This run uses the IHP SG13G2 PDK with a modified .lib file. The gates' delay, capacitance and power values were changed, so the results differ from those of the original IHP SG13G2. The other PDK files (.lef, .gds, wire RC) are unchanged.

[config.mk]
export PLATFORM = ihp-sg13g2
export DESIGN_NAME = i2s_tx
export DESIGN_NICKNAME = d
export VERILOG_FILES = /design/src/rtl/i2s_tx.sv
export SDC_FILE = /design/constraint.sdc
export NUM_CORES = 1
export LEC_CHECK = 0
export BUFFER_PORTS_ARGS = -buffer_cell sg13g2_buf_2
export CAP_MARGIN = 10
export CORE_MARGIN = 25
export CORE_UTILIZATION = 40
export DETAILED_ROUTE_END_ITERATION = 16
export GPL_TIMING_DRIVEN = 0
export HOLD_SLACK_MARGIN = 0.15
export LIB_FILES = /design/modified/sg13g2_stdcell_typ_1p20V_25C.lib
export PLACE_DENSITY = 0.59
export SYNTH_ARGS = -nofsm -noshare
export SYNTH_HDL_FRONTEND = slang
export SYNTH_SLANG_ARGS = --single-unit
export TNS_END_PERCENT = 50
[constraint.sdc]
create_clock -name clk_i -period 4.8 [get_ports clk_i]
set_input_delay 0.24 -clock clk_i [delete_from_list [all_inputs] [get_ports clk_i]]
set_output_delay 0.24 -clock clk_i [all_outputs]
set_load 0.03 [all_outputs]
[src/rtl/i2s_tx.sv]
// i2s_tx: I2S transmitter for 24-bit stereo samples in a 64-bit-clock frame.
// BCLK and LRCK are derived from clk_i by an even divider. A one-entry holding
// buffer decouples the upstream handshake from the frame-rate shift registers.
// A frame that starts with an empty buffer plays silence and records an underrun.
module i2s_tx #(
   parameter int MCLK_DIV = 8
) (
   input  logic        clk_i,
   input  logic        reset_i,
   input  logic        sample_valid_i,
   input  logic [23:0] sample_left_i,
   input  logic [23:0] sample_right_i,
   output logic        sample_ready_o,
   input  logic        mute_i,
   output logic        bclk_o,
   output logic        lrck_o,
   output logic        sdata_o,
   output logic        underrun_o,
   output logic [15:0] underrun_count_o
);

   localparam int DW = $clog2(MCLK_DIV);
   localparam logic [DW-1:0] DIV_LAST = DW'(MCLK_DIV - 1);
   localparam logic [DW-1:0] DIV_HALF = DW'(MCLK_DIV / 2);

   logic [DW-1:0] div_cnt_reg;
   logic [DW-1:0] div_cnt_next;
   logic [5:0]    bit_cnt_reg;
   logic [5:0]    bit_cnt_next;
   logic          bclk_reg;
   logic          lrck_reg;
   logic          sdata_reg;
   logic          buf_empty_reg;
   logic [23:0]   buf_left_reg;
   logic [23:0]   buf_right_reg;
   logic [23:0]   shift_left_reg;
   logic [23:0]   shift_right_reg;
   logic          underrun_reg;
   logic [15:0]   underrun_count_reg;

   logic          fall_event;
   logic          frame_start;
   logic          transfer;
   logic          left_slot;
   logic          right_slot;

   // Next-state values and event decode shared by the sequential blocks
   always_comb begin
      div_cnt_next = (div_cnt_reg == DIV_LAST) ? '0 : div_cnt_reg + 1'b1;
      bit_cnt_next = bit_cnt_reg + 6'd1;
      fall_event   = (div_cnt_reg == DIV_LAST);
      // Frame start is the fall event that carries bit_cnt from 63 to 0
      frame_start  = fall_event && (bit_cnt_reg == 6'd63);
      transfer     = sample_valid_i && buf_empty_reg;
      // One-bit I2S delay: data occupies bits 1..24 and 33..56 of the frame
      left_slot    = (bit_cnt_next >= 6'd1)  && (bit_cnt_next <= 6'd24);
      right_slot   = (bit_cnt_next >= 6'd33) && (bit_cnt_next <= 6'd56);
   end

   // Clock divider; BCLK rises mid-period and falls at the wrap
   always_ff @(posedge clk_i or posedge reset_i) begin
      if (reset_i) begin
         div_cnt_reg <= '0;
         bclk_reg    <= 1'b0;
      end else begin
         div_cnt_reg <= div_cnt_next;
         if (div_cnt_next == DIV_HALF) begin
            bclk_reg <= 1'b1;
         end else if (div_cnt_next == '0) begin
            bclk_reg <= 1'b0;
         end
      end
   end

   // Bit counter, word select, shift registers and serial data, all on fall events
   always_ff @(posedge clk_i or posedge reset_i) begin
      if (reset_i) begin
         bit_cnt_reg     <= 6'd63;
         lrck_reg        <= 1'b0;
         sdata_reg       <= 1'b0;
         shift_left_reg  <= '0;
         shift_right_reg <= '0;
      end else if (fall_event) begin
         bit_cnt_reg <= bit_cnt_next;
         lrck_reg    <= bit_cnt_next[5];
         if (frame_start) begin
            // Mute is only looked at here; the buffer is consumed either way
            if (!buf_empty_reg && !mute_i) begin
               shift_left_reg  <= buf_left_reg;
               shift_right_reg <= buf_right_reg;
            end else begin
               shift_left_reg  <= '0;
               shift_right_reg <= '0;
            end
            sdata_reg <= 1'b0;
         end else if (left_slot) begin
            sdata_reg      <= shift_left_reg[23];
            shift_left_reg <= {shift_left_reg[22:0], 1'b0};
         end else if (right_slot) begin
            sdata_reg       <= shift_right_reg[23];
            shift_right_reg <= {shift_right_reg[22:0], 1'b0};
         end else begin
            sdata_reg <= 1'b0;
         end
      end
   end

   // Holding buffer: filled by a handshake, emptied by the frame-start load.
   // A transfer on the frame-start edge only happens when empty, so it wins.
   always_ff @(posedge clk_i or posedge reset_i) begin
      if (reset_i) begin
         buf_empty_reg <= 1'b1;
         buf_left_reg  <= '0;
         buf_right_reg <= '0;
      end else if (transfer) begin
         buf_empty_reg <= 1'b0;
         buf_left_reg  <= sample_left_i;
         buf_right_reg <= sample_right_i;
      end else if (frame_start && !buf_empty_reg) begin
         buf_empty_reg <= 1'b1;
      end
   end

   // Underrun pulse and saturating underrun counter
   always_ff @(posedge clk_i or posedge reset_i) begin
      if (reset_i) begin
         underrun_reg       <= 1'b0;
         underrun_count_reg <= '0;
      end else begin
         underrun_reg <= frame_start && buf_empty_reg;
         if (frame_start && buf_empty_reg && (underrun_count_reg != 16'hFFFF)) begin
            underrun_count_reg <= underrun_count_reg + 16'd1;
         end
      end
   end

   assign sample_ready_o   = buf_empty_reg;
   assign bclk_o           = bclk_reg;
   assign lrck_o           = lrck_reg;
   assign sdata_o          = sdata_reg;
   assign underrun_o       = underrun_reg;
   assign underrun_count_o = underrun_count_reg;

endmodule

[ihp-sg13g2_excerpts/config.mk]
# From ihp-sg13g2/config.mk (excerpt)
# The design's config.mk overrides what is set with ?=.
export DONT_USE_CELLS += \
sg13g2_lgcp_1 \
sg13g2_sighold \
sg13g2_slgcp_1 \
sg13g2_dfrbp_2
export IO_PLACER_V ?= Metal2
export IO_PLACER_H ?= Metal3
export CORE_MARGIN ?= 17.5
export PLACE_DENSITY ?= 0.65
export MIN_ROUTING_LAYER    ?= Metal2
export MAX_ROUTING_LAYER    ?= Metal5
[ihp-sg13g2_excerpts/tech.lef]
# From ihp-sg13g2/lef/sg13g2_tech.lef (excerpt)
LAYER Metal2
  TYPE ROUTING ;
  DIRECTION VERTICAL ;
  PITCH 0.48 ;
  WIDTH 0.20 ;
END Metal2
LAYER Metal3
  TYPE ROUTING ;
  DIRECTION HORIZONTAL ;
  PITCH 0.42 ;
  WIDTH 0.20 ;
END Metal3
LAYER Metal4
  TYPE ROUTING ;
  DIRECTION VERTICAL ;
  PITCH 0.48 ;
  WIDTH 0.20 ;
END Metal4
LAYER Metal5
  TYPE ROUTING ;
  DIRECTION HORIZONTAL ;
  PITCH 0.42 ;
  WIDTH 0.20 ;
END Metal5
# From ihp-sg13g2/lef/sg13g2_stdcell.lef (excerpt)
SITE CoreSite
  CLASS CORE ;
  SIZE 0.48 BY 3.78 ;
END CoreSite
[ihp-sg13g2_excerpts/setRC.tcl]
# From ihp-sg13g2/setRC.tcl (excerpt)
# Resistance in kohm and capacitance in pF, per um of wire. Final timing uses extracted values instead.
set_layer_rc -layer Metal2 -resistance 2.53519E-03 -capacitance 1.69121E-04
set_layer_rc -layer Metal3 -resistance 1.54329E-03 -capacitance 1.82832E-04
set_layer_rc -layer Metal4 -resistance 6.31424E-04 -capacitance 1.66454E-04
set_layer_rc -layer Metal5 -resistance 6.84051E-04 -capacitance 8.57431E-05
set_wire_rc -signal -resistance 2.07259E-03 -capacitance 1.73072E-04
set_wire_rc -clock -resistance 2.48603E-03 -capacitance 1.44812E-04
[ihp-sg13g2_excerpts/modified/cells.lib]
/* modified .lib (not the original values) */
/* An excerpt, not the whole library; the values are the modified ones that the flow read. Cells:
   for some kinds of gate, the type with the most instances after synthesis (run 1). It also covers
   part of the worst setup path after layout (run 1). Delay tables are given for some arcs of that
   path, cut to the rows and columns near its slews and loads. The other tables are samples, cut to
   their first index points. Other cells, attributes and tables are omitted. */
/* /design/modified/sg13g2_stdcell_typ_1p20V_25C.lib (modified) */
library (sg13g2_stdcell_typ_1p20V_25C) {
  delay_model : table_lookup;
  capacitive_load_unit (1,pf);
  leakage_power_unit : "1pW";
  time_unit : "1ns";
  voltage_unit : "1V";
  nom_voltage : 1.2;
  power_lut_template (POWER_7x7ds1) {
    variable_1 : input_transition_time;
    variable_2 : total_output_net_capacitance;
  }
  lu_table_template (TIMING_DELAY_7x7ds1) {
    variable_1 : input_net_transition;
    variable_2 : total_output_net_capacitance;
  }
  power_lut_template (passive_POWER_7x1ds1) {
    variable_1 : input_transition_time;
  }
  cell (sg13g2_a21oi_1) {
    area : 9.072;
    cell_leakage_power : 141.951;
    pin (Y) {
      direction : "output";
      function : "!((A1*A2)+B1)";
      timing () {
        related_pin : "A1";
        timing_sense : negative_unate;
        timing_type : combinational;
        cell_rise (TIMING_DELAY_7x7ds1) {
          index_1 ("0.0186, 0.0966");
          index_2 ("0.001, 0.0234");
          values ( \
            "0.0497248, 0.189425", \
            "0.0770067, 0.223832" \
          );
        }
      }
    }
    pin (A1) {
      direction : "input";
      capacitance : 0.00295364;
    }
    pin (A2) {
      direction : "input";
      capacitance : 0.0029885;
    }
    pin (B1) {
      direction : "input";
      capacitance : 0.00282072;
    }
  }
  cell (sg13g2_and3_2) {
    area : 12.7008;
    pin (X) {
      direction : "output";
      function : "(A*B*C)";
      timing () {
        related_pin : "A";
        timing_sense : positive_unate;
        timing_type : combinational;
        cell_rise (TIMING_DELAY_7x7ds1) {
          index_1 ("0.174, 0.3294, 0.6408");
          index_2 ("0.001, 0.0468, 0.078");
          values ( \
            "0.264706, 0.402738, 0.472013", \
            "0.328496, 0.472226, 0.542029", \
            "0.420614, 0.576022, 0.645121" \
          );
        }
      }
    }
    pin (A) {
      direction : "input";
      capacitance : 0.0035507;
    }
    pin (B) {
      direction : "input";
      capacitance : 0.0035083;
    }
    pin (C) {
      direction : "input";
      capacitance : 0.0035137;
    }
  }
  cell (sg13g2_and4_1) {
    area : 14.5152;
    cell_leakage_power : 226.344;
    pin (X) {
      direction : "output";
      function : "(A*B*C*D)";
    }
    pin (A) {
      direction : "input";
      capacitance : 0.00329398;
    }
    pin (B) {
      direction : "input";
      capacitance : 0.00346915;
    }
    pin (C) {
      direction : "input";
      capacitance : 0.00346275;
    }
    pin (D) {
      direction : "input";
      capacitance : 0.00347382;
    }
  }
  cell (sg13g2_buf_1) {
    area : 7.2576;
    cell_leakage_power : 162.166;
    pin (X) {
      direction : "output";
      function : "A";
    }
    pin (A) {
      direction : "input";
      capacitance : 0.00228602;
    }
  }
  cell (sg13g2_buf_2) {
    area : 9.072;
    pin (X) {
      direction : "output";
      function : "A";
      timing () {
        related_pin : "A";
        timing_sense : positive_unate;
        timing_type : combinational;
        cell_fall (TIMING_DELAY_7x7ds1) {
          index_1 ("0.0186, 0.0966, 0.174, 0.3294");
          index_2 ("0.001, 0.0468");
          values ( \
            "0.100118, 0.201012", \
            "0.159619, 0.262644", \
            "0.198738, 0.304887", \
            "0.253928, 0.36788" \
          );
        }
      }
    }
    pin (A) {
      direction : "input";
      capacitance : 0.00264545;
    }
  }
  cell (sg13g2_dfrbpq_1) {
    area : 48.9888;
    cell_leakage_power : 750.459;
    pin (Q) {
      direction : "output";
      function : "IQ";
      timing () {
        related_pin : "CLK";
        timing_sense : non_unate;
        timing_type : rising_edge;
        cell_rise (TIMING_DELAY_7x7ds1) {
          index_1 ("0.0186, 0.0966");
          index_2 ("0.001, 0.0234, 0.039");
          values ( \
            "0.251662, 0.356705, 0.426444", \
            "0.312152, 0.41812, 0.488046" \
          );
        }
      }
    }
    pin (CLK) {
      direction : "input";
      capacitance : 0.00296356;
      internal_power () {
        rise_power (passive_POWER_7x1ds1) {
          index_1 ("0.0186, 0.0966");
          values ( \
            "0.0111573, 0.0107671" \
          );
        }
      }
    }
    pin (D) {
      direction : "input";
      capacitance : 0.00151899;
    }
    pin (RESET_B) {
      direction : "input";
      capacitance : 0.00544273;
    }
    ff (IQ,IQN) {
      clear : "RESET_B'";
      clocked_on : "CLK";
      next_state : "D";
    }
  }
  cell (sg13g2_inv_1) {
    area : 5.4432;
    cell_leakage_power : 61.7431;
    pin (Y) {
      direction : "output";
      function : "!(A)";
      timing () {
        related_pin : "A";
        timing_sense : negative_unate;
        timing_type : combinational;
        cell_rise (TIMING_DELAY_7x7ds1) {
          index_1 ("0.0186, 0.0966, 0.174");
          index_2 ("0.001, 0.0234");
          values ( \
            "0.0308471, 0.127345", \
            "0.0597501, 0.191068", \
            "0.074189, 0.241545" \
          );
        }
      }
    }
    pin (A) {
      direction : "input";
      capacitance : 0.00283878;
    }
  }
  cell (sg13g2_mux2_1) {
    area : 18.144;
    cell_leakage_power : 359.655;
    pin (X) {
      direction : "output";
      function : "(!S*A0)+(S*A1)";
      timing () {
        related_pin : "A1";
        timing_sense : positive_unate;
        timing_type : combinational;
        cell_rise (TIMING_DELAY_7x7ds1) {
          index_1 ("0.174, 0.3294");
          index_2 ("0.001, 0.0234");
          values ( \
            "0.248856, 0.398174", \
            "0.309086, 0.468872" \
          );
        }
      }
      internal_power () {
        related_pin : "S";
        rise_power (POWER_7x7ds1) {
          index_1 ("0.0186, 0.0966, 0.174");
          index_2 ("0.001, 0.0234");
          values ( \
            "0.0103475, 0.0107814", \
            "0.0102434, 0.0106553", \
            "0.0102078, 0.010539" \
          );
        }
      }
    }
    pin (A0) {
      direction : "input";
      capacitance : 0.00280836;
    }
    pin (A1) {
      direction : "input";
      capacitance : 0.00291346;
    }
    pin (S) {
      direction : "input";
      capacitance : 0.00510081;
    }
  }
  cell (sg13g2_nand2_1) {
    area : 7.2576;
    cell_leakage_power : 138.118;
    pin (Y) {
      direction : "output";
      function : "!(A*B)";
    }
    pin (A) {
      direction : "input";
      capacitance : 0.00389601;
    }
    pin (B) {
      direction : "input";
      capacitance : 0.00402046;
    }
  }
  cell (sg13g2_nand4_1) {
    area : 10.8864;
    pin (Y) {
      direction : "output";
      function : "!(A*B*C*D)";
      timing () {
        related_pin : "B";
        timing_sense : negative_unate;
        timing_type : combinational;
        cell_fall (TIMING_DELAY_7x7ds1) {
          index_1 ("0.0186, 0.0966");
          index_2 ("0.001, 0.0234");
          values ( \
            "0.0776333, 0.271626", \
            "0.105844, 0.306535" \
          );
        }
      }
    }
    pin (A) {
      direction : "input";
      capacitance : 0.00387589;
    }
    pin (B) {
      direction : "input";
      capacitance : 0.00406396;
    }
    pin (C) {
      direction : "input";
      capacitance : 0.00408924;
    }
    pin (D) {
      direction : "input";
      capacitance : 0.00404911;
    }
  }
  cell (sg13g2_nor3_1) {
    area : 9.072;
    cell_leakage_power : 96.9858;
    pin (Y) {
      direction : "output";
      function : "!(A+B+C)";
      timing () {
        related_pin : "A";
        timing_sense : negative_unate;
        timing_type : combinational;
        cell_rise (TIMING_DELAY_7x7ds1) {
          index_1 ("0.0186, 0.0966");
          index_2 ("0.001, 0.0234, 0.039");
          values ( \
            "0.0967259, 0.347259, 0.519299", \
            "0.128948, 0.38176, 0.55434" \
          );
        }
      }
    }
    pin (A) {
      direction : "input";
      capacitance : 0.00364329;
    }
    pin (B) {
      direction : "input";
      capacitance : 0.00365693;
    }
    pin (C) {
      direction : "input";
      capacitance : 0.0035075;
    }
  }
  cell (sg13g2_o21ai_1) {
    area : 9.072;
    cell_leakage_power : 189.96;
    pin (Y) {
      direction : "output";
      function : "!((A1+A2)*B1)";
      timing () {
        related_pin : "A2";
        timing_sense : negative_unate;
        timing_type : combinational;
        cell_rise (TIMING_DELAY_7x7ds1) {
          index_1 ("0.0966, 0.174, 0.3294");
          index_2 ("0.001, 0.0234");
          values ( \
            "0.148547, 0.425866", \
            "0.183436, 0.484684", \
            "0.233771, 0.594021" \
          );
        }
      }
      internal_power () {
        related_pin : "B1";
        rise_power (POWER_7x7ds1) {
          index_1 ("0.0186, 0.0966, 0.174");
          index_2 ("0.001, 0.0234, 0.039");
          values ( \
            "0.00138091, 0.00179967, 0.00179346", \
            "0.00125586, 0.00160722, 0.00163899", \
            "0.00137676, 0.00148926, 0.00160045" \
          );
        }
      }
    }
    pin (A1) {
      direction : "input";
      capacitance : 0.00445045;
    }
    pin (A2) {
      direction : "input";
      capacitance : 0.00440959;
    }
    pin (B1) {
      direction : "input";
      capacitance : 0.00423671;
    }
  }
  cell (sg13g2_or2_1) {
    area : 9.072;
    cell_leakage_power : 120.64;
    pin (X) {
      direction : "output";
      function : "(A+B)";
    }
    pin (A) {
      direction : "input";
      capacitance : 0.00244406;
    }
    pin (B) {
      direction : "input";
      capacitance : 0.00227415;
    }
  }
  cell (sg13g2_or4_1) {
    area : 14.5152;
    pin (X) {
      direction : "output";
      function : "(A+B+C+D)";
      timing () {
        related_pin : "D";
        timing_sense : positive_unate;
        timing_type : combinational;
        cell_fall (TIMING_DELAY_7x7ds1) {
          index_1 ("0.0186, 0.0966");
          index_2 ("0.001, 0.0234, 0.039");
          values ( \
            "0.274398, 0.443506, 0.525203", \
            "0.324823, 0.494621, 0.575578" \
          );
        }
      }
    }
    pin (A) {
      direction : "input";
      capacitance : 0.00256197;
    }
    pin (B) {
      direction : "input";
      capacitance : 0.00247218;
    }
    pin (C) {
      direction : "input";
      capacitance : 0.00243975;
    }
    pin (D) {
      direction : "input";
      capacitance : 0.00235847;
    }
  }
  cell (sg13g2_xnor2_1) {
    area : 14.5152;
    cell_leakage_power : 185.029;
    pin (Y) {
      direction : "output";
      function : "!(A^B)";
      timing () {
        related_pin : "A";
        timing_sense : non_unate;
        timing_type : combinational;
        cell_rise (TIMING_DELAY_7x7ds1) {
          index_1 ("0.0186, 0.0966, 0.174");
          index_2 ("0.001, 0.0234, 0.039");
          values ( \
            "0.0685391, 0.234883, 0.348197", \
            "0.103242, 0.275415, 0.389188", \
            "0.124799, 0.310422, 0.425178" \
          );
        }
      }
    }
    pin (A) {
      direction : "input";
      capacitance : 0.00702724;
    }
    pin (B) {
      direction : "input";
      capacitance : 0.00636039;
    }
  }
}
# results with the modified .lib
[Cells and area after synthesis (run 1), for the excerpt's cell types]
Cells by type
  o21ai_1: number 147, area of all instances 1333.6 um^2
  dfrbpq_1: number 126, area of all instances 6172.6 um^2
  nand2_1: number 58, area of all instances 420.9 um^2
  inv_1: number 55, area of all instances 299.4 um^2
  mux2_1: number 49, area of all instances 889.1 um^2
  buf_1: number 24, area of all instances 174.2 um^2
  xnor2_1: number 16, area of all instances 232.2 um^2
  nand4_1: number 11, area of all instances 119.8 um^2
  buf_2: number 11, area of all instances 99.8 um^2
  nor3_1: number 5, area of all instances 45.4 um^2
  and4_1: number 4, area of all instances 58.1 um^2
  or2_1: number 4, area of all instances 36.3 um^2
  a21oi_1: number 3, area of all instances 27.2 um^2
  or4_1: number 1, area of all instances 14.5 um^2
  and3_2: number 1, area of all instances 12.7 um^2
  types not in the excerpt (12): number 35, area of all instances 417.3 um^2
  total: number 550, area of all instances 10353.0 um^2

[Cell delays on the worst setup path of the routed design (run 1)]
Loads are pin plus wire capacitance. Wire resistance can move a delay away from a plain table lookup.
Launch
  path kind: register to register
  clock arrival at the launching flip-flop: 0.6580 ns
Arcs
  dfrbpq_1: pins CLK -> Q, transitions rise -> rise, input wire delay 0.0000 ns, input slew 0.0384 ns, load capacitance 0.0276 pF, cell delay 0.3908 ns
  and3_2: pins A -> X, transitions rise -> rise, input wire delay 0.0004 ns, input slew 0.1895 ns, load capacitance 0.0147 pF, cell delay 0.3124 ns
  nand4_1: pins B -> Y, transitions rise -> fall, input wire delay 0.0002 ns, input slew 0.0887 ns, load capacitance 0.0078 pF, cell delay 0.1633 ns
  buf_4: pins A -> X, transitions fall -> fall, input wire delay 0.0001 ns, input slew 0.1371 ns, load capacitance 0.0355 pF, cell delay 0.2253 ns
  or4_1: pins D -> X, transitions fall -> fall, input wire delay 0.0002 ns, input slew 0.0717 ns, load capacitance 0.0107 pF, cell delay 0.3822 ns
  buf_2: pins A -> X, transitions fall -> fall, input wire delay 0.0002 ns, input slew 0.1277 ns, load capacitance 0.0220 pF, cell delay 0.2229 ns
  buf_8: pins A -> X, transitions fall -> fall, input wire delay 0.0002 ns, input slew 0.0786 ns, load capacitance 0.0175 pF, cell delay 0.1599 ns
  buf_1: pins A -> X, transitions fall -> fall, input wire delay 0.0002 ns, input slew 0.0394 ns, load capacitance 0.0706 pF, cell delay 0.3638 ns
  buf_8: pins A -> X, transitions fall -> fall, input wire delay 0.0011 ns, input slew 0.3632 ns, load capacitance 0.0199 pF, cell delay 0.2846 ns
  buf_1: pins A -> X, transitions fall -> fall, input wire delay 0.0003 ns, input slew 0.0625 ns, load capacitance 0.0510 pF, cell delay 0.3090 ns
  o21ai_1: pins A2 -> Y, transitions fall -> rise, input wire delay 0.0003 ns, input slew 0.2658 ns, load capacitance 0.0054 pF, cell delay 0.2799 ns
  mux2_1: pins A1 -> X, transitions rise -> rise, input wire delay 0.0001 ns, input slew 0.2092 ns, load capacitance 0.0038 pF, cell delay 0.2815 ns
End of the path
  arrival time: 4.0370 ns
  required time: 5.2433 ns
  path slack: 1.2063 ns

# results with the modified .lib
==> results.py, run 1 <==
metrics = {
    "critical_path": {
        "critPathMaxStageDelay_ps": 390,
        "required_ps": 5240,
        "path_cells": "and3_2 > nand4_1 > buf_4 > or4_1 > buf_2 > buf_8 > buf_1 > buf_8 > buf_1 > o21ai_1 > mux2_1",
        "cp-start-kind": "flop",
        "cp_slowest_cell": "dfrbpq_1",
        "path_class": "reg -> reg",
        "arrival_ps": 4040,
        "worstPathMaxFanout": 8,
        "crit_path_end_kind": "flop",
    },
    "floorplanning": {
        "initial_core_util_pct": 40.7,
        "die_h_um": 211,
        "coreArea_sq_um": 25500,
        "taps": 0,
        "dieWidth_um": 211,
        "die_area_sq_um": 44500,
        "io_pins": 73,
        "rows": 42,
    },
    "sta": {
        "layout_setup_ws_ps": 1210,
        "min_period_over_period_pct": 74.9,
        "rsz0062_at_grt": "false",
        "setup_violations": 0,
        "fmax_mhz": 278,
        "tns_ps": 0,
        "skew_ps": 11.0,
        "relSlewSlack_pct": 80.1,
        "drv_fanout": 1,
        "fin_crit_ps": 3590,
        "worstMarginPinSlew_ps": 500,
        "finalHoldViolCount": 0,
        "slew_viol_final": 0,
    },
    "final_layout": {
        "area_growth_syn_to_layout_pct": 32.2,
        "nFillCells": 1358,
        "finish.instance_area_sq_um": 13700,
        "nNetsFinal": 826,
        "finalNonFillerCells": 774,
        "multi_input_area_sq_um": 3480,
        "drive_gt1_share_pct": 18.2,
        "regArea_sq_um": 6170,
        "diodes": 0,
    },
    "synth": {
        "synth_compound_area_share_pct": 13.3,
        "yosysMostFrequentCell": "o21ai_1",
        "syn-num-nets": 602,
        "synth_area_leaders": "dfrbpq_1 (60%), o21ai_1 (13%), mux2_1 (8.6%)",
        "synthCells": 550,
        "synth_top_area_share_pct": 59.6,
        "synth.avg_cell_area_sq_um": 18.8,
        "synth_comb_area_leader": "compound AO/OA/AOI/OAI gates",
        "synth_xor_area_share_pct": 2.80,
        "synth-main-ff-cell": "dfrbpq_1",
        "synth_top_cells_by_count": "o21ai_1 (147), dfrbpq_1 (126), nand2_1 (58)",
        "yosysSeqAreaShare_pct": 59.6,
        "yosysTopAreaCell": "dfrbpq_1",
        "yosysWarningCount": 1,
        "ys_ff_latch": 126,
        "yosys.area_share.simple_pct": 8.94,
        "ys_types": 27,
        "netlist_area_sq_um": 10400,
        "synthMuxAreaShare_pct": 8.59,
    },
    "run_status": {
        "status": "finished with violations",
        "violations": "max-fanout violations",
    },
    "place": {
        "dp_cells": 675,
        "port_buffers": 72,
        "place_area_sq_um": 11400,
        "dp_slack_ps": 1280,
        "gp_congestion": 0.505,
        "dp_hpwl_um": 15500,
    },
    "drt": {
        "drt_first_pass_iters": 4,
        "final_antenna_net_count": 0,
        "vias_per_cell": 5.89,
        "drcViolationCount": 0,
        "routed_wl_um": 21000,
        "drt-initial-drc-count": 145,
        "dr_total_vias": 4555,
        "wl_per_cell_um": 27.2,
    },
    "cts": {
        "cts_max_level": 5,
        "post_cts_resized": 0,
        "cts_buffers": 49,
        "cts_sinks": 126,
        "clk_latency_ps": 660,
        "cts_setup_buffers": 0,
        "cts.path.max_buffers": 3,
        "cts_hold_buf": 48,
        "cts_root_buf": "buf_8",
        "tritoncts": "done",
        "cts.clk_slew.worst_paths_ps": 40,
    },
    "grt": {
        "grt_pass1_wl_um": 33100,
        "grt_antenna_before_repair": 0,
        "first_global_vias": 5011,
        "grt_max_degree": 17,
        "grt_use_total_pct": 6.39,
        "overflow": 0,
    },
    "power": {
        "power_density_nw_per_um2": 221,
        "p_leak_nw": 1220,
        "peakVddDrop_v": 0.00395,
    },
    "worst_hold_path": {
        "hp-class": "in -> async",
    },
    "job": {
        "max_cap_viol_count": 0,
    },
}
final cells by class:
cell class | instances | area share [%]
flip-flops and latches | 126 | 45.1
multi-input cells | 327 | 25.4
repair buffers | 173 | 13.3
clock buffers | 49 | 11.0
plain buffers | 42 | 2.94
inverters | 55 | 2.19
clock inverters | 2 | 0.0795
routing by layer:
layer,global-route usage (%),wire length (um),up-vias
Metal1,-,-,2406
Metal2,15.7,11400,2086
Metal3,10.2,9270,61
Metal4,0.206,317,2
Metal5,0,2,-
placed cells by master, fill, tap and decap left out, types with 11 or more instances in the layout:
master         instances
buf_1                 77
buf_16                16
buf_2                 83
buf_8                 36
dfrbpq_1             126
dlygate4sd3_1         48
inv_1                 57
mux2_1                49
nand2_1               58
nand4_1               11
o21ai_1              147
xnor2_1               16
worst max-delay path, delay by kind of cell (launching register included):
kind | cells | cell delay (ps)
buffers and inverters | 6 | 1560
and+or+nand+nor | 3 | 850
DFF | 1 | 390
AOI/OAI and AO/OA | 1 | 280
muxes | 1 | 280
cell families (layout without fill, tap and decap cells):
kind of cell    after synthesis  in the layout
simple gates                107            107
xor+xnor                     20             20
flops                       126            126
buf+inv                      97            321
compound gates              151            151
mux                          49             49
power breakdown:
part | total, mW | switching (mW) | internal [mW]
logic | 0.203 | 0.126 | 0.0772
clock network | 1.16 | 0.402 | 0.758
registers | 1.66 | 0.0287 | 1.63
path summary, 6_finish.rpt:
check | from | end | slack [ps] | cells after the start
setup reg to reg | div_cnt_reg[0]$_DFF_PP0_ | shift_left_reg[16]$_DFFE_PP0P_ | 1210 | 11
min in group clk_i | sample_valid_i | buf_left_reg[16]$_DFFE_PP0P_ | 470 | 6
hold reg to reg | sdata_o$_DFFE_PP0P_ | sdata_o$_DFFE_PP0P_ | 480 | 1
max in group asynchronous | reset_i | shift_left_reg[17]$_DFFE_PP0P_ | 2940 | 6
setup / recovery | div_cnt_reg[0]$_DFF_PP0_ | shift_left_reg[16]$_DFFE_PP0P_ | 1210 | 11
hold / removal | reset_i | shift_left_reg[21]$_DFFE_PP0P_ | 370 | 3
per-stage QoR:
step	hold slack (ps)	utilization, %	total power [mW]
floorplan	400	-	1.81
global placement	439	43.2	1.87
detailed placement	463	44.8	1.86
CTS	411	53.8	3.04
global route	427	53.8	3.13
finish	375	53.8	3.02
Power figures use the tool's default switching activity.
==> run 2, diff against run 1 <==
PLACE_DENSITY = 0.61   (was 0.59)
clock period = 3.1 ns   (was 4.8 ns; I/O delays follow)
# results with the modified .lib
==> results.py, run 2 (synthesis results as in run 1) <==
metrics = {
    "run_status": {
        "status": "finished with violations",
        "violations": "max-fanout violations",
    },
    "place": {
        "dp_hpwl_um": 15100,
        "port_buffers": 72,
        "dp_cells": 677,
        "gp_congestion": 0.505,
    },
    "drt": {
        "final_antenna_net_count": 0,
        "drt-initial-drc-count": 190,
        "dr_wl_metal4_um": 243,
        "drcViolationCount": 0,
        "wirelength_metal2_um": 11800,
        "drt_first_pass_iters": 4,
        "vias_per_cell": 5.86,
        "dr_wl_metal3_um": 8780,
        "dr_total_vias": 4592,
        "routed_wl_um": 20800,
        "wl_per_cell_um": 26.6,
    },
    "sta": {
        "skew_ps": 8.62,
        "setup_violations": 0,
        "tns_ps": 0,
        "fmax_mhz": 339,
        "relSlewSlack_pct": 80.7,
        "worstMarginPinSlew_ps": 483,
        "slew_viol_final": 0,
        "drv_fanout": 1,
        "min_period_over_period_pct": 95.0,
        "finalHoldViolCount": 0,
        "fin_crit_ps": 2950,
    },
    "cts": {
        "cts_buffers": 49,
        "cts_max_level": 5,
        "cts.path.max_buffers": 3,
        "clk_latency_ps": 660,
        "cts_root_buf": "buf_8",
        "tritoncts": "done",
        "cts.clk_slew.worst_paths_ps": 40,
        "cts_sinks": 126,
    },
    "grt": {
        "first_global_vias": 4785,
        "overflow": 0,
        "grt_max_degree": 17,
        "grt_use_total_pct": 6.25,
        "grt_antenna_before_repair": 0,
        "grt_pass1_wl_um": 32300,
    },
    "power": {
        "peakVddDrop_v": 0.00419,
        "p_sw_share_pct": 18.3,
        "power.share.sequential_pct": 54.9,
        "switchingPower_mw": 0.856,
        "intPower_mw": 3.81,
        "p_clk_share_pct": 38.3,
        "power_density_nw_per_um2": 338,
        "combPwrFrac_pct": 6.8,
        "p_leak_nw": 1210,
    },
    "critical_path": {
        "r2r-start": "div_cnt_reg[2]$_DFF_PP0_",
        "cp_common_cell": "buf_8",
        "worstPathMaxFanout": 8,
        "crit_path_end_kind": "flop",
        "cp-start-kind": "flop",
        "crit_family": "buffers and inverters",
        "critPathMaxStageDelay_ps": 400,
        "crit_buf_inv": 6,
        "arrival_ps": 3390,
        "path_cells": "and3_2 > nand4_1 > buf_8 > or4_1 > buf_8 > buf_8 > buf_8 > buf_8 > buf_4 > o21ai_1 > mux2_1",
        "cp_slowest_cell": "or4_1",
        "startpoint": "div_cnt_reg[2]$_DFF_PP0_",
        "required_ps": 3550,
        "path_class": "reg -> reg",
    },
    "worst_hold_path": {
        "hp-class": "in -> async",
    },
    "final_layout": {
        "diodes": 0,
        "layout_common_cells": "o21ai_1 (147), dfrbpq_1 (122), buf_2 (84)",
        "drive_gt1_share_pct": 19.3,
        "finalNonFillerCells": 783,
        "area_growth_syn_to_layout_pct": 33.6,
        "final_common_cell": "o21ai_1",
        "nNetsFinal": 835,
    },
    "floorplanning": {
        "dieWidth_um": 211,
        "taps": 0,
        "initial_core_util_pct": 40.7,
        "io_pins": 73,
        "die_h_um": 211,
        "rows": 42,
        "die_area_sq_um": 44500,
        "coreArea_sq_um": 25500,
    },
    "job": {
        "max_cap_viol_count": 0,
    },
}
run 2: cell type report:
type	count	area [sq um]
multi-input cells	327	3480
fillers	1361	11600
inverters	55	301
repair buffers	182	1930
clock buffers	49	1500
flip-flops and latches	126	6180
clock inverters	2	10.9
plain buffers	42	426
run 2: routing by layer:
layer / vias to the layer above / global-route usage [%] / share of wire [%]
Metal5: - / 0 / 0
Metal4: 0 / 0 / 1.2
Metal3: 65 / 9.48 / 42
Metal2: 2099 / 16.3 / 57
Metal1: 2428 / - / -
run 2: per-stage QoR:
step | setup slack [ps] | power, mW | hold slack, ps | area, sq um | utilization [%]
after floorplan | 678 | 2.79 | 315 | 10400 | -
after global placement | -77.8 | 2.87 | 431 | 11000 | 43.2
after detailed placement | -383 | 2.88 | 432 | 11400 | 44.8
after CTS | 27.7 | 4.69 | 347 | 13700 | 53.9
after global routing | -5.24 | 4.82 | 364 | 13800 | 54.3
final | 154 | 4.67 | 351 | 13800 | 54.3
run 2: worst paths after layout:
path | end | slack [ps] | depth (start not counted)
max in group asynchronous | buf_left_reg[15]$_DFFE_PP0P_ | 1410 | 7
setup reg to reg | shift_left_reg[5]$_DFFE_PP0P_ | 150 | 11
min in group clk_i | buf_left_reg[19]$_DFFE_PP0P_ | 390 | 4
setup / recovery | shift_left_reg[5]$_DFFE_PP0P_ | 150 | 11
hold reg to reg | sdata_o$_DFFE_PP0P_ | 460 | 1
hold / removal | underrun_count_o[14]$_DFFE_PP0P_ | 350 | 4
run 2: worst min-delay path, delay by kind of cell:
family                 cells  cell delay, ps
buffers and inverters      4             620
run 2: what timing repair did:
item	in CTS	in global routing
setup endpoints to repair	17	16
endpoints found under the hold margin	48	0
pin swaps	1	4
hold buffers	48	0
setup buffers	0	7
resized for setup	7	9
run 2: power groups by stage:
stage / clock network (mW) / logic [mW] / registers [mW]
floorplan: 0 / 0.199 / 2.59
global placement: 0 / 0.267 / 2.60
global route: 1.89 / 0.358 / 2.57
finish: 1.79 / 0.317 / 2.56
detailed placement: 0 / 0.286 / 2.59
CTS: 1.81 / 0.319 / 2.56
